$ cat src/rtl/mem_arbiter_ctrl.sv
// Shares the byte-wide RAM port between the instruction fetcher and the load/store buffer.
// Serialises 1/2/4-byte transfers into byte cycles and assembles read data little-endian.
module mem_arbiter_ctrl #(
  parameter int         ADDR_W     = 32,
  parameter logic [1:0] IO_HI_BITS = 2'b11
) (
  input  logic              clk,
  input  logic              rst,
  input  logic              rdy,
  input  logic              rollback_sign_from_rob,
  input  logic              fch_req,
  input  logic [ADDR_W-1:0] fch_addr,
  output logic              fch_done,
  output logic [31:0]       fch_data,
  input  logic              ls_req,
  input  logic              ls_wr,
  input  logic [1:0]        ls_size,
  input  logic [ADDR_W-1:0] ls_addr,
  input  logic [31:0]       ls_wdata,
  output logic              ls_done,
  output logic [31:0]       ls_rdata,
  input  logic [7:0]        mem_din,
  output logic [7:0]        mem_dout,
  output logic [ADDR_W-1:0] mem_a,
  output logic              mem_wr,
  input  logic              io_buffer_full
);

  typedef enum logic [1:0] {IDLE, FETCH, LOAD, STORE} state_t;

  state_t            state_q;
  logic [ADDR_W-1:0] addr_q, mem_a_q;
  logic [31:0]       wdata_q, buf_q, buf_d, fch_data_q, ls_rdata_q;
  logic [2:0]        nbytes_q, ocnt_q;
  logic              rvld_q, fch_done_q, ls_done_q, mem_wr_q;
  logic [7:0]        mem_dout_q;
  logic              io_stall, rd_last, is_read;
  logic [1:0]        ridx;

  function automatic logic [2:0] nsz(input logic [1:0] s);
    case (s)
      2'd0:    return 3'd1;
      2'd1:    return 3'd2;
      default: return 3'd4;
    endcase
  endfunction

  function automatic logic [7:0] wbyte(input logic [31:0] w, input logic [2:0] i);
    case (i[1:0])
      2'd0:    return w[7:0];
      2'd1:    return w[15:8];
      2'd2:    return w[23:16];
      default: return w[31:24];
    endcase
  endfunction

  // ocnt_q indexes the byte on mem_a; rvld_q marks that byte ocnt_q-1 is on mem_din now
  assign is_read  = (state_q == FETCH) || (state_q == LOAD);
  assign ridx     = ocnt_q[1:0] - 2'd1;
  assign rd_last  = rvld_q && (ocnt_q == nbytes_q);
  assign io_stall = (state_q == STORE) && (mem_a_q[17:16] == IO_HI_BITS) && io_buffer_full;

  always_comb begin
    buf_d = buf_q;
    if (rvld_q) begin
      case (ridx)
        2'd0:    buf_d[7:0]   = mem_din;
        2'd1:    buf_d[15:8]  = mem_din;
        2'd2:    buf_d[23:16] = mem_din;
        default: buf_d[31:24] = mem_din;
      endcase
    end
  end

  always_ff @(posedge clk) begin
    if (rst) begin
      state_q    <= IDLE;
      addr_q     <= '0;
      mem_a_q    <= '0;
      wdata_q    <= '0;
      buf_q      <= '0;
      fch_data_q <= '0;
      ls_rdata_q <= '0;
      nbytes_q   <= '0;
      ocnt_q     <= '0;
      rvld_q     <= 1'b0;
      fch_done_q <= 1'b0;
      ls_done_q  <= 1'b0;
      mem_wr_q   <= 1'b0;
      mem_dout_q <= '0;
    end else if (rdy) begin
      fch_done_q <= 1'b0;
      ls_done_q  <= 1'b0;
      case (state_q)
        IDLE: begin
          if (!rollback_sign_from_rob && !fch_done_q && !ls_done_q) begin
            if (ls_req) begin
              addr_q   <= ls_addr;
              mem_a_q  <= ls_addr;
              wdata_q  <= ls_wdata;
              nbytes_q <= nsz(ls_size);
              ocnt_q   <= '0;
              rvld_q   <= 1'b0;
              buf_q    <= '0;
              if (ls_wr) begin
                state_q    <= STORE;
                mem_wr_q   <= 1'b1;
                mem_dout_q <= ls_wdata[7:0];
              end else begin
                state_q <= LOAD;
              end
            end else if (fch_req) begin
              state_q  <= FETCH;
              addr_q   <= fch_addr;
              mem_a_q  <= fch_addr;
              nbytes_q <= 3'd4;
              ocnt_q   <= '0;
              rvld_q   <= 1'b0;
              buf_q    <= '0;
            end
          end
        end
        FETCH, LOAD: begin
          if (rollback_sign_from_rob) begin
            state_q <= IDLE;
            mem_a_q <= '0;
            rvld_q  <= 1'b0;
          end else begin
            buf_q <= buf_d;
            if (rd_last) begin
              state_q <= IDLE;
              rvld_q  <= 1'b0;
              if (state_q == FETCH) begin
                fch_done_q <= 1'b1;
                fch_data_q <= buf_d;
              end else begin
                ls_done_q  <= 1'b1;
                ls_rdata_q <= buf_d;
              end
            end else if (ocnt_q < nbytes_q) begin
              ocnt_q  <= ocnt_q + 3'd1;
              rvld_q  <= 1'b1;
              mem_a_q <= (ocnt_q + 3'd1 < nbytes_q) ? addr_q + ADDR_W'(ocnt_q + 3'd1) : '0;
            end else begin
              rvld_q <= 1'b0;
            end
          end
        end
        STORE: begin
          if (!io_stall) begin
            if (ocnt_q == nbytes_q - 3'd1) begin
              state_q    <= IDLE;
              ls_done_q  <= 1'b1;
              mem_wr_q   <= 1'b0;
              mem_a_q    <= '0;
              mem_dout_q <= '0;
            end else begin
              ocnt_q     <= ocnt_q + 3'd1;
              mem_a_q    <= addr_q + ADDR_W'(ocnt_q + 3'd1);
              mem_dout_q <= wbyte(wdata_q, ocnt_q + 3'd1);
            end
          end
        end
        default: state_q <= IDLE;
      endcase
    end else if (is_read && rvld_q) begin
      // RAM keeps reading while frozen, so step back and re-read the byte that was in flight
      ocnt_q  <= ocnt_q - 3'd1;
      mem_a_q <= addr_q + ADDR_W'(ocnt_q - 3'd1);
      rvld_q  <= 1'b0;
    end
  end

  assign mem_a    = mem_a_q;
  assign mem_dout = mem_dout_q;
  assign mem_wr   = mem_wr_q && rdy && !io_stall;
  assign fch_done = fch_done_q;
  assign fch_data = fch_data_q;
  assign ls_done  = ls_done_q;
  assign ls_rdata = ls_rdata_q;

endmodule

$ cat config.mk
export PLATFORM = ihp-sg13g2
export DESIGN_NAME = mem_arbiter_ctrl
export DESIGN_NICKNAME = d
export VERILOG_FILES = /design/src/rtl/mem_arbiter_ctrl.sv
export SDC_FILE = /design/constraint.sdc
export NUM_CORES = 1
export LEC_CHECK = 0
export BUFFER_PORTS_ARGS = -buffer_cell sg13g2_buf_1
export CORE_AREA = 20 20 264 267
export DETAILED_ROUTE_END_ITERATION = 10
export DIE_AREA = 0 0 284 287
export PLACE_DENSITY = 0.65
export RECOVER_POWER = 25
export REMOVE_ABC_BUFFERS = 1
export SETUP_SLACK_MARGIN = 0.2
export SYNTH_ARGS = -nofsm -noshare
export SYNTH_HDL_FRONTEND = slang
export SYNTH_SLANG_ARGS = --single-unit
export TNS_END_PERCENT = 20
$ cat constraint.sdc
create_clock -name clk -period 4.4 [get_ports clk]
set_clock_uncertainty 0.15 [all_clocks]
set_input_delay 0.44 -clock clk [delete_from_list [all_inputs] [get_ports clk]]
set_output_delay 0.44 -clock clk [all_outputs]
set_load 0.01 [all_outputs]
==> results of run 1 <==
metrics by stage:
| step | cells | hold slack [ns] | setup slack [ns] |
|---|---|---|---|
| 2_1_floorplan | 1585 | 0.121 | 1.85 |
| 3_3_place_gp | 1952 | 0.130 | 1.63 |
| 3_5_place_dp | 1952 | 0.132 | 1.56 |
| 6_report | 1986 | 0.140 | 1.55 |
| 4_1_cts | 1986 | 0.119 | 1.57 |
| 5_1_grt | 1986 | 0.118 | 1.29 |
placed cells by master (no fill, tap or decap), types with 10 or more instances in the layout:
master    instances
tiehi           212
dfrbpq_1        212
mux2_1           69
buf_1           366
nand4_1          27
nor2_1          270
xor2_1           21
a22oi_1          22
nor3_1          114
a21oi_1         112
a221oi_1         33
nor2b_1          14
nand2_1         154
and2_1           17
nor4_1           13
buf_16           28
or2_1            10
nand2b_1         18
o21ai_1          68
a21o_1           10
nand3_1          68
inv_1            15
xnor2_1          45
report_power, final:
part           internal [mW]  switching, mW
sequential              2.71         0.0456
clock                   1.00          0.582
combinational          0.225          0.360
total                   3.94          0.988
final timing paths:
| check | start | end | slack (ns) | cells after the start |
|---|---|---|---|---|
| hold reg to reg | mem_a[6] | mem_a[6] | 0.14 | 2 |
| hold / removal | mem_a[6] | mem_a[6] | 0.14 | 2 |
| setup reg to reg | ocnt_q[0] | mem_a[9] | 1.55 | 12 |
| setup / recovery | ocnt_q[0] | mem_a[9] | 1.55 | 12 |
final cells by class:
cell class / instances / area share [%]
clock buffer: 33 / 5.05
clock inverter: 1 / 0.0396
inverter: 19 / 0.403
multi-input combinational: 1142 / 41.4
timing repair buffer: 367 / 9.70
sequential: 212 / 37.8
tie: 212 / 5.60
metal layers:
| metal | GRT usage [%] | up-vias |
|---|---|---|
| Metal5 | 0 | - |
| Metal4 | 0.107 | 0 |
| Metal2 | 20.8 | 5491 |
| Metal3 | 15.0 | 244 |
| Metal1 | - | 6130 |
cells by family (layout without fill, tap and decap cells):
| family | count (synthesis) | count (layout) | share of synthesized area, % |
|---|---|---|---|
| compound gates | 249 | 249 | 10.8 |
| xor+xnor | 66 | 66 | 4.06 |
| buf+inv | 184 | 420 | 7.64 |
| flops | 212 | 212 | 44.0 |
| mux | 78 | 78 | 6.68 |
| other cells | 1 | 212 | 0.0308 |
| simple gates | 749 | 749 | 26.8 |
registers in the layout (all words and copies together), names as in the netlist:
name	count
state_q	2
nbytes_q	3
fch_data	32
wdata_q	32
ocnt_q	3
fch_done	1
mem_wr_q	1
mem_a	32
ls_rdata	32
buf_q	32
mem_dout	8
rvld_q	1
ls_done	1
addr_q	32
worst reg2reg max path, stage by stage (launching register included):
cell and delay (ns):
dfrbpq_1 0.18, buf_1 0.17, buf_1 0.21, buf_1 0.22, nor2b_1 0.10, a22oi_1 0.32
nand2b_1 0.29, a21oi_2 0.28, buf_1 0.21, buf_1 0.21, buf_1 0.19, a221oi_1 0.11
a21oi_1 0.10
==> summary.txt, run 1 <==
Logic synthesis
  • Yosys reg bits: 212
  • Post-synth top area share: 44.0%
  • Distinct cells, synth: 41
  • Synth cell count leaders: nor2_1, dfrbpq_1, nand2_1, nor3_1, a21oi_1
  • Top_reg_cell synth: dfrbpq_1
  • Post-Syn Area: 23,600 um^2
  • Mean Syn Cell Area: between 15 and 20 um^2
  • Register area share after synthesis: 44.0%
  • Synthesis Warnings: 1
  • Post-synthesis instance total: 1,539
  • Area leader, netlist: dfrbpq_1
  • Most common cell in the synthesized netlist: nor2_1
  • Synth top area cells: dfrbpq_1, nor2_1, mux2_1

CTS
  • Post-CTS Setup Inserts: 0
  • CTS tree: done
  • Largest buffer count on any clock path: 3
  • H-tree lvl count: 2
  • Clock-pin slew on the worst setup and hold paths: 0.03 ns
  • PostCTS Resize Cnt: 0
  • Inserted Clock Buffers: 32
  • Root Driver: buf_8
  • CTS sink cnt: about 210
  • Clock Latency Late Sink: 0.32 ns
  • Hold-fix buffers, CTS: 0

Global route
  • Initial antenna violation count: 0
  • GRT overflow: 0
  • GRT Overall Usage: 8.82%
  • First-pass GRT wire length: 84,600 um
  • Vias in the first global route: ~12,000
  • Pin count of the biggest net entering global routing: 9

Power
  • P per Cell Area: 179 nW/um^2
  • Worst vdd ir: 0.00496 V
  • P_leak: 2060 nW
  • Total power: 4.93 mW

Drt
  • Detail Route Antenna Nets: 0
  • Remaining routing DRC violations: 0
  • Vias after detailed routing: 11,900
  • Routed WL: 56,100 um
  • Wire length on Metal2: roughly 28,000 um
  • Metal3 wire length: 26,600 um
  • DRT iter0 DRCs: ~630
  • Avg WL per Cell: 28.3 um
  • Uppermost routed layer: Metal4
  • 1st-pass router iterations: 5
  • Vias per cell: 5.97
  • Routed Metal4 length: roughly 1500 um

Timing
  • Min Tclk post-route: 2.85 ns
  • Final period util: 64.8%
  • RSZ-0062 raised after global routing: false
  • Pins Over Slew Limit: 0
  • Pins over their fanout limit: 0
  • Endpoints failing hold: 0
  • Fmax: 351 MHz
  • Slew HR: about 73%
  • Setup TNS: 0 ns
  • Slew @ Worst Pin: 0.690 ns
  • Finish-stage setup viols: 0

Die
  • IO Count: 221
  • Core area: 59,000 um^2
  • Chip width: 284 um
  • N_taps: 0
  • Die area: roughly 80,000 um^2
  • Row count: 64
  • Die Height: 287 um
  • Starting Density: 40.0%

Setup path
  • Slowest cell on crit path: a22oi_1
  • CP required: 4.44 ns
  • Arr. time, crit path: 2.89 ns
  • CP peak stage delay: 0.32 ns
  • Count of buffer and inverter cells on the critical path: 6
  • Kind of end point of the critical path: register
  • Delay-heaviest family, CP: buffers and inverters
  • Most Frequent Cell on Critical Path: buf_1
  • Crit Path Max Fanout: 8
  • Critical-path cell list: buf_1 > buf_1 > buf_1 > nor2b_1 > a22oi_1 > nand2b_1 > a21oi_2 > buf_1 > buf_1 > buf_1 > a221oi_1 > a21oi_1
  • Worst setup SP type: register
  • Setup CP Type: register to register

Placement
  • Detail Placement HPWL: 45,100 um
  • Gpl congestion: 0.544
  • Post-DP Area: 26,100 um^2
  • PortBufs: 220

Run status
  • Status: finished clean

Finish
  • P&R area growth vs syn: 16.6%
  • Final Cell Area: 27,500 um^2
  • Fillers: roughly 3,600
  • Area taken by multi-input logic gates: 11,400 um^2
  • FF+latch area: 10,400 um^2
  • Final nets: roughly 2,100
  • Fraction of layout cells with a size suffix above 1: 2.97%
  • Ant diodes: 0
  • Core Util, Final: around 47%

Job
  • Max_cap viols: 0

Min path
  • Hold Path Class: register to register
Power figures use the tool's default switching activity.
==> run 2: changes to the inputs <==
--- a/config.mk
+++ b/config.mk
@@ -5,10 +5,11 @@
 export SDC_FILE = /design/constraint.sdc
 export NUM_CORES = 1
 export LEC_CHECK = 0
+export ABC_AREA = 1
 export BUFFER_PORTS_ARGS = -buffer_cell sg13g2_buf_1
-export CORE_AREA = 20 20 264 267
+export CORE_AREA = 20 20 257 260
 export DETAILED_ROUTE_END_ITERATION = 10
-export DIE_AREA = 0 0 284 287
+export DIE_AREA = 0 0 277 280
 export PLACE_DENSITY = 0.65
 export RECOVER_POWER = 25
 export REMOVE_ABC_BUFFERS = 1
==> constraint.sdc (replaced) <==
create_clock -name clk -period 2.65 [get_ports clk]
set_clock_uncertainty 0.15 [all_clocks]
set_input_delay 0.265 -clock clk [delete_from_list [all_inputs] [get_ports clk]]
set_output_delay 0.265 -clock clk [all_outputs]
set_load 0.01 [all_outputs]
==> run 2 against run 1 <==
  * Cell count grew 8.1%
  * Largest power group unchanged
  * Setup slack lost 1.5 ns
  * Area after synthesis shrank 5.9%
  * Critical path depth grew 17
  * Via count grew 1.9%
  * First-iteration DRC count grew 3.5%
  * Critical endpoint is now mem_a[5]
  * Non-clock buffer count grew 71
  * Combinational power grew 100%
  * Sequential cell count is the same
==> summary.txt, run 2 <==
Run status
  • Status: finished clean (unchanged)

Die
  • Starting Density: 40.0% (about the same)
  • Core area: 55,500 um^2 (was 59,000 um^2)
  • Row count: 62 (was 64)
  • IO Count: 221 (unchanged)
  • N_taps: 0 (unchanged)
  • Die area: 77,600 um^2 (was 81,500 um^2)
  • Die Height: 280 um (was 287 um)
  • Chip width: 277 um (was 284 um)

Logic synthesis
  • Mean Syn Cell Area: 14.1 um^2 (was 15.3 um^2)
  • Synth cell count leaders: a21oi_1, o21ai_1, inv_1, dfrbpq_1, nor2_1 (was nor2_1, dfrbpq_1, nand2_1, nor3_1, a21oi_1)
  • Synth top area cells: dfrbpq_1, a21oi_1, o21ai_1 (was dfrbpq_1, nor2_1, mux2_1)
  • Most common cell in the synthesized netlist: a21oi_1 (was nor2_1)
  • Register area share after synthesis: 46.8% (was 44.0%)
  • Area leader, netlist: dfrbpq_1 (unchanged)
  • Post-synthesis instance total: 1,570 (was 1,539)
  • Yosys reg bits: 212 (unchanged)
  • Synthesis Warnings: 1 (unchanged)
  • Post-synth top area share: 46.8% (was 44.0%)
  • Top_reg_cell synth: dfrbpq_1 (unchanged)
  • Post-Syn Area: 22,200 um^2 (was 23,600 um^2)
  • Distinct cells, synth: 33 (was 41)

Power
  • Power share of the combinational group: 14.2% (was 11.9%)
  • Sw Share: 21.6% (was 20.0%)
  • Sequential power share: 54.4% (was 55.9%)
  • Worst vdd ir: 0.00509 V (was 0.00496 V)
  • Clock power share: 31.4% (was 32.2%)
  • Power Internal: 6.58 mW (was 3.94 mW)
  • NetSw: 1.81 mW (was 0.988 mW)
  • P per Cell Area: 302 nW/um^2 (was 179 nW/um^2)
  • P_leak: 1840 nW (was 2060 nW)

Placement
  • PortBufs: 220 (unchanged)
  • Detail Placement HPWL: 43,700 um (was 45,100 um)
  • Placed Instances: 2,040 (was 1,952)
  • Gpl congestion: 0.535 (was 0.544)
  • Post-DP Area: 25,500 um^2 (was 26,100 um^2)

Timing
  • RSZ-0062 raised after global routing: true (was false)
  • Slew @ Worst Pin: 0.328 ns (was 0.690 ns)
  • Min Tclk post-route: 2.64 ns (was 2.85 ns)
  • Pins Over Slew Limit: 0 (unchanged)
  • Finish-stage setup viols: 0 (unchanged)
  • Slew HR: 86.9% (was 72.5%)
  • Final period util: 99.7% (was 64.8%)
  • Endpoints failing hold: 0 (unchanged)
  • Pins over their fanout limit: 0 (unchanged)
  • Fmax: 379 MHz (was 351 MHz)

Setup path
  • Crit Path Max Fanout: 4 (was 8)
  • R2R Setup Slk: 0.009 ns (was 1.55 ns)
  • CP required: 2.68 ns (was 4.44 ns)
  • CP peak stage delay: 0.20 ns (was 0.32 ns)
  • Setup CP Type: register to register (unchanged)
  • Most Frequent Cell on Critical Path: buf_1 (unchanged)
  • Worst setup SP type: register (unchanged)
  • Slowest cell on crit path: dfrbpq_2 (was a22oi_1)
  • Cells on worst reg2reg path: 29 (was 12)
  • RR Endpoint: mem_a[5] (was mem_a[9])
  • RR Startpoint: ocnt_q[0] (unchanged)
  • Kind of end point of the critical path: register (unchanged)
  • Arr. time, crit path: 2.67 ns (was 2.89 ns)

Finish
  • Final nets: 2,260 (was 2,100)
  • Commonest non-fill, non-tap cells in the layout: buf_1, a21oi_1, o21ai_1 (was buf_1, nor2_1, dfrbpq_1, tiehi, nand2_1)
  • Final Cell Area: 27,800 um^2 (was 27,500 um^2)
  • Fraction of layout cells with a size suffix above 1: 4.94% (was 2.97%)
  • Fin cells: 2,146 (was 1,986)
  • Fillers: 3,358 (was 3,638)
  • Ant diodes: 0 (unchanged)
  • P&R area growth vs syn: 25.1% (was 16.6%)
  • Most common cell after layout, fill and taps aside: buf_1 (unchanged)

Global route
  • Initial antenna violation count: 0 (unchanged)
  • Pin count of the biggest net entering global routing: 9 (unchanged)
  • Vias in the first global route: 12,100 (was 12,300)
  • GRT overflow: 0 (unchanged)
  • GRT Overall Usage: 8.89% (was 8.82%)
  • First-pass GRT wire length: 81,600 um (was 84,600 um)

Drt
  • Avg WL per Cell: 25.5 um (was 28.3 um)
  • Detail Route Antenna Nets: 0 (unchanged)
  • 1st-pass router iterations: 5 (unchanged)
  • DRT iter0 DRCs: 648 (was 626)
  • Vias after detailed routing: 12,100 (was 11,900)
  • Routed WL: 54,800 um (was 56,100 um)
  • Vias per cell: 5.63 (was 5.97)
  • Remaining routing DRC violations: 0 (unchanged)

CTS
  • Clock Latency Late Sink: 0.31 ns (was 0.32 ns)
  • Clock-pin slew on the worst setup and hold paths: 0.03 ns (about the same)
  • Inserted Clock Buffers: 32 (unchanged)
  • Largest buffer count on any clock path: 3 (unchanged)
  • CTS tree: done (unchanged)
  • Root Driver: buf_8 (unchanged)
  • H-tree lvl count: 2 (unchanged)
  • CTS sink cnt: 212 (unchanged)

Min path
  • Min-delay src: ls_wdata[31] (was mem_a[6])
  • Hold Crit Depth: 3 (was 2)
  • Hold Crit Endpoint: wdata_q[31] (was mem_a[6])
  • Hold Path Class: primary input to register (was register to register)

Job
  • Max_cap viols: 0 (unchanged)
-- run 2: cell types whose count changed after synthesis, moves of 27 or more --
cell     delta
nor3_1     -90
mux2_1     -43
a22oi_1    +45
nor2_1    -138
nand2_1    -34
inv_1     +200
nand3_1    -27
o21ai_1   +161
a21oi_1   +140
-- run 2: worst max path at each step --
stage | from | endpoint
after floorplan | ocnt_q[0] | mem_a[31]
after global placement | ocnt_q[0] | mem_a[30]
after detailed placement | addr_q[1] | mem_a[31]
after CTS | addr_q[1] | mem_a[31]
after global routing | ocnt_q[0] | mem_a[5]
final | ocnt_q[0] | mem_a[5]
-- run 2: power groups by stage --
stage / Sequential [mW] / Combinational, mW / Clock (mW)
global placement: 4.60 / 1.12 / 0
detailed placement: 4.60 / 1.13 / 0
CTS: 4.57 / 1.16 / 2.66
global route: 4.58 / 1.33 / 2.78
floorplan: 4.59 / 0.775 / 0
finish: 4.57 / 1.19 / 2.64
-- run 2: cell families (layout without fill, tap and decap cells) --
| group | after synthesis | count (layout) | share of synthesized area, % |
|---|---|---|---|
| compound gates | 576 | 576 | 24.7 |
| xor+xnor | 49 | 49 | 3.21 |
| buf+inv | 323 | 688 | 9.20 |
| flops | 212 | 212 | 46.8 |
| mux | 26 | 26 | 2.13 |
| other cells | 1 | 212 | 0.0327 |
| simple gates | 383 | 383 | 13.9 |
-- run 2: area by class of cell --
type	count	area, um^2	area share [%]
flip-flops and latches	212	10400	37.4
multi-input cells	1034	9840	35.4
repair buffers	438	3390	12.2
tie cells	212	1540	5.54
clock buffers	33	1390	5.00
inverters	216	1190	4.30
clock inverters	1	10.9	0.0392
-- run 2: critical path, delay by kind of cell (launching register included) --
kind | cells | cell delay, ns
compound gates | 3 | 0.31
buf+inv | 18 | 1.33
flops | 1 | 0.20
simple gates | 8 | 0.54
-- run 2: per-layer routing --
layer	share of wire, %	track usage [%]	wire length (um)	vias up
Metal5	0	0	0	-
Metal4	3.0	0	1660	0
Metal3	44	14.3	24000	263
Metal2	53	22.1	29100	5452
Metal1	-	-	-	6375
-- run 2: metrics by stage --
| stage | TNS (ns) | util, % | worst slack [ns] | total power, mW | hold WS, ns |
|---|---|---|---|---|---|
| global placement | 0 | 46.1 | 0.132 | 5.72 | 0.124 |
| global route | -0.181 | 50.1 | -0.0947 | 8.68 | 0.00200 |
| CTS | 0 | 49.5 | 0.195 | 8.39 | 0.00188 |
| finish | 0 | 50.1 | 0.00907 | 8.39 | 0.0206 |
| floorplan | -9.00 | - | -0.511 | 5.37 | 0.117 |
| detailed placement | 0 | 46.1 | 0.0393 | 5.73 | 0.128 |
-- run 2: what timing repair did --
action | CTS | global route
pin swaps | 10 | 24
resized for setup | 14 | 24
hold endpoints to repair | 18 | 1
setup endpoints to repair | 8 | 13
setup buffers | 21 | 32
hold buffers | 18 | 1
==> run 3: changes to the inputs <==
--- a/config.mk
+++ b/config.mk
@@ -12,7 +12,6 @@
 export DIE_AREA = 0 0 277 280
 export PLACE_DENSITY = 0.65
 export RECOVER_POWER = 25
-export REMOVE_ABC_BUFFERS = 1
 export SETUP_SLACK_MARGIN = 0.2
 export SYNTH_ARGS = -nofsm -noshare
 export SYNTH_HDL_FRONTEND = slang
==> run 3 against run 2 <==
  * The flow now finishes with violations (negative setup slack)
  * Wire length rose by 2.6%
  * Critical path depth increased by 1
  * Sequential power about the same
  * First-iteration DRC count down 0.46%
  * Combinational power hardly changed
  * Setup slack got worse by 0.13 ns
  * Largest power group unchanged
  * Sequential share of layout area fell by 0.43 points
  * Sequential cell count unchanged
  * Power decreased by 0.31%
  * Via count increased by 3.7%
  * Non-clock buffer count up 59
  * Highest routed layer is now Metal5
  * Design area rose by 1.2%
==> summary.txt, run 3 (synthesis gave the netlist of run 2 again) <==
Run status
  • Status: finished, violations left (was finished clean)
  • Failing checks: negative setup slack

Setup path
  • RR Endpoint: mem_a[9] (was mem_a[5])
  • Kind of end point of the critical path: register (unchanged)
  • CP peak stage delay: 0.21 ns (was 0.20 ns)
  • R2R Setup Slk: -0.12 ns (was 0.009 ns)
  • Setup CP Type: register to register (unchanged)
  • Cells on worst reg2reg path: 30 (was 29)
  • Most Frequent Cell on Critical Path: buf_1 (unchanged)
  • Slowest cell on crit path: dfrbpq_2 (unchanged)
  • CP required: 2.68 ns (about the same)
  • Arr. time, crit path: 2.80 ns (was 2.67 ns)
  • RR Startpoint: ocnt_q[1] (was ocnt_q[0])
  • Crit Path Max Fanout: 5 (was 4)
  • Worst setup SP type: register (unchanged)

Min path
  • Hold Crit Depth: 2 (was 3)
  • Min-delay src: rst (was ls_wdata[31])
  • Hold Path Class: primary input to register (unchanged)
  • Hold Crit Endpoint: state_q[1] (was wdata_q[31])

Power
  • Clock power share: 31.1% (was 31.4%)
  • NetSw: 1.78 mW (was 1.81 mW)
  • Power share of the combinational group: 14.4% (was 14.2%)
  • Sequential power share: 54.6% (was 54.4%)
  • P per Cell Area: 298 nW/um^2 (was 302 nW/um^2)
  • P_leak: 1820 nW (was 1840 nW)
  • Power Internal: 6.58 mW (about the same)
  • Worst vdd ir: 0.00455 V (was 0.00509 V)
  • Sw Share: 21.3% (was 21.6%)

Timing
  • Endpoints failing hold: 0 (unchanged)
  • Pins over their fanout limit: 0 (unchanged)
  • Final period util: 105% (was 99.7%)
  • Fmax: 361 MHz (was 379 MHz)
  • Setup WS post-layout: -0.123 ns (was 0.00907 ns)
  • Slew @ Worst Pin: 0.432 ns (was 0.328 ns)
  • Pins Over Slew Limit: 0 (unchanged)
  • Min Tclk post-route: 2.77 ns (was 2.64 ns)
  • Hold_ws: 0.0261 ns (was 0.0206 ns)
  • Finish-stage setup viols: 6 (was 0)
  • RSZ-0062 raised after global routing: true (unchanged)
  • Slew HR: 82.8% (was 86.9%)

Global route
  • Initial antenna violation count: 0 (unchanged)
  • GRT overflow: 0 (unchanged)
  • First-pass GRT wire length: 85,700 um (was 81,600 um)
  • GRT Overall Usage: 9.35% (was 8.89%)
  • Pin count of the biggest net entering global routing: 9 (unchanged)
  • Vias in the first global route: 12,700 (was 12,100)

Die
  • Chip width: 277 um (unchanged)
  • Die Height: 280 um (unchanged)
  • Starting Density: 40.0% (unchanged)
  • Core area: 55,500 um^2 (unchanged)
  • IO Count: 221 (unchanged)
  • N_taps: 0 (unchanged)
  • Row count: 62 (unchanged)
  • Die area: 77,600 um^2 (unchanged)

Drt
  • Detail Route Antenna Nets: 0 (unchanged)
  • Avg WL per Cell: 25.5 um (about the same)
  • Remaining routing DRC violations: 0 (unchanged)
  • DRT iter0 DRCs: 645 (was 648)
  • 1st-pass router iterations: 5 (unchanged)
  • Vias after detailed routing: 12,500 (was 12,100)
  • Routed WL: 56,200 um (was 54,800 um)
  • Vias per cell: 5.69 (was 5.63)

Placement
  • Detail Placement HPWL: 43,800 um (was 43,700 um)
  • Gpl congestion: 0.535 (about the same)
  • PortBufs: 220 (unchanged)

Finish
  • Ant diodes: 0 (unchanged)
  • Final nets: 2,319 (was 2,260)
  • Most common cell after layout, fill and taps aside: buf_1 (unchanged)
  • Fraction of layout cells with a size suffix above 1: 4.81% (was 4.94%)
  • Core Util, Final: 50.6% (was 50.1%)
  • P&R area growth vs syn: 26.5% (was 25.1%)
  • Commonest non-fill, non-tap cells in the layout: buf_1, a21oi_1, o21ai_1 (unchanged)

CTS
  • H-tree lvl count: 2 (unchanged)
  • Clock-pin slew on the worst setup and hold paths: 0.03 ns (about the same)
  • CTS sink cnt: 212 (unchanged)
  • Root Driver: buf_8 (unchanged)
  • Largest buffer count on any clock path: 3 (unchanged)
  • CTS tree: done (unchanged)
  • Clock Latency Late Sink: 0.30 ns (was 0.31 ns)
  • Inserted Clock Buffers: 32 (unchanged)

Job
  • Max_cap viols: 0 (unchanged)
[run 3: layer usage]
metal	track usage [%]	wire length [um]	share of wire, %
Metal2	23.5	29000	52
Metal3	14.6	24300	43
Metal4	0.348	2880	5.1
Metal5	0	13	0.023
[run 3: cell type report]
type / instances / area [um^2]
tie cells: 212 / 1540
fillers: 3370 / 27400
flip-flops and latches: 212 / 10400
repair buffers: 497 / 3780
multi-input cells: 1034 / 9790
clock buffers: 33 / 1390
clock inverters: 1 / 10.9
inverters: 216 / 1190
[run 3: worst max path at each step]
stage | slack (ns) | to | start | depth (start not counted)
after floorplan | 0.27 | mem_a[31] | ocnt_q[1] | 27
after global placement | 0.15 | mem_a[30] | ocnt_q[0] | 28
after detailed placement | 0.04 | mem_a[31] | ocnt_q[1] | 26
after CTS | 0.20 | mem_a[31] | ocnt_q[1] | 26
after global routing | -0.24 | mem_a[9] | ocnt_q[1] | 30
final | -0.12 | mem_a[9] | ocnt_q[1] | 30
[run 3: power by group through the flow]
stage	combinational (mW)	sequential, mW	clock [mW]
2_1_floorplan	0.810	4.58	0
3_3_place_gp	1.12	4.60	0
3_5_place_dp	1.14	4.60	0
4_1_cts	1.18	4.57	2.64
5_1_grt	1.35	4.58	2.75
6_report	1.20	4.57	2.60
[run 3: stage by stage]
stage / instances / power, mW / setup TNS (ns) / area, um^2 / worst slack [ns]
after floorplan: 1781 / 5.39 / 0 / 23700 / 0.271
after global placement: 2040 / 5.72 / 0 / 25500 / 0.146
after detailed placement: 2040 / 5.74 / 0 / 25500 / 0.0361
after CTS: 2201 / 8.38 / 0 / 28000 / 0.201
after global routing: 2205 / 8.67 / -2.06 / 28100 / -0.240
final: 2205 / 8.37 / -0.413 / 28100 / -0.123
[run 3: worst max-delay path, delay by kind of cell, from the launching register on]
family / cells / cell delay (ns)
simple gates: 9 / 0.65
xor+xnor: 1 / 0.06
buf+inv: 17 / 1.24
compound gates: 3 / 0.32
flops: 1 / 0.21
[run 3: timing repair]
item / 4_1_cts / 5_1_grt
setup endpoints to repair: 8 / 22
endpoints found under the hold margin: 10 / 1
setup buffers: 117 / 3
hold buffers: 10 / 1
pin swaps: 14 / 13
resized for setup: 18 / 20
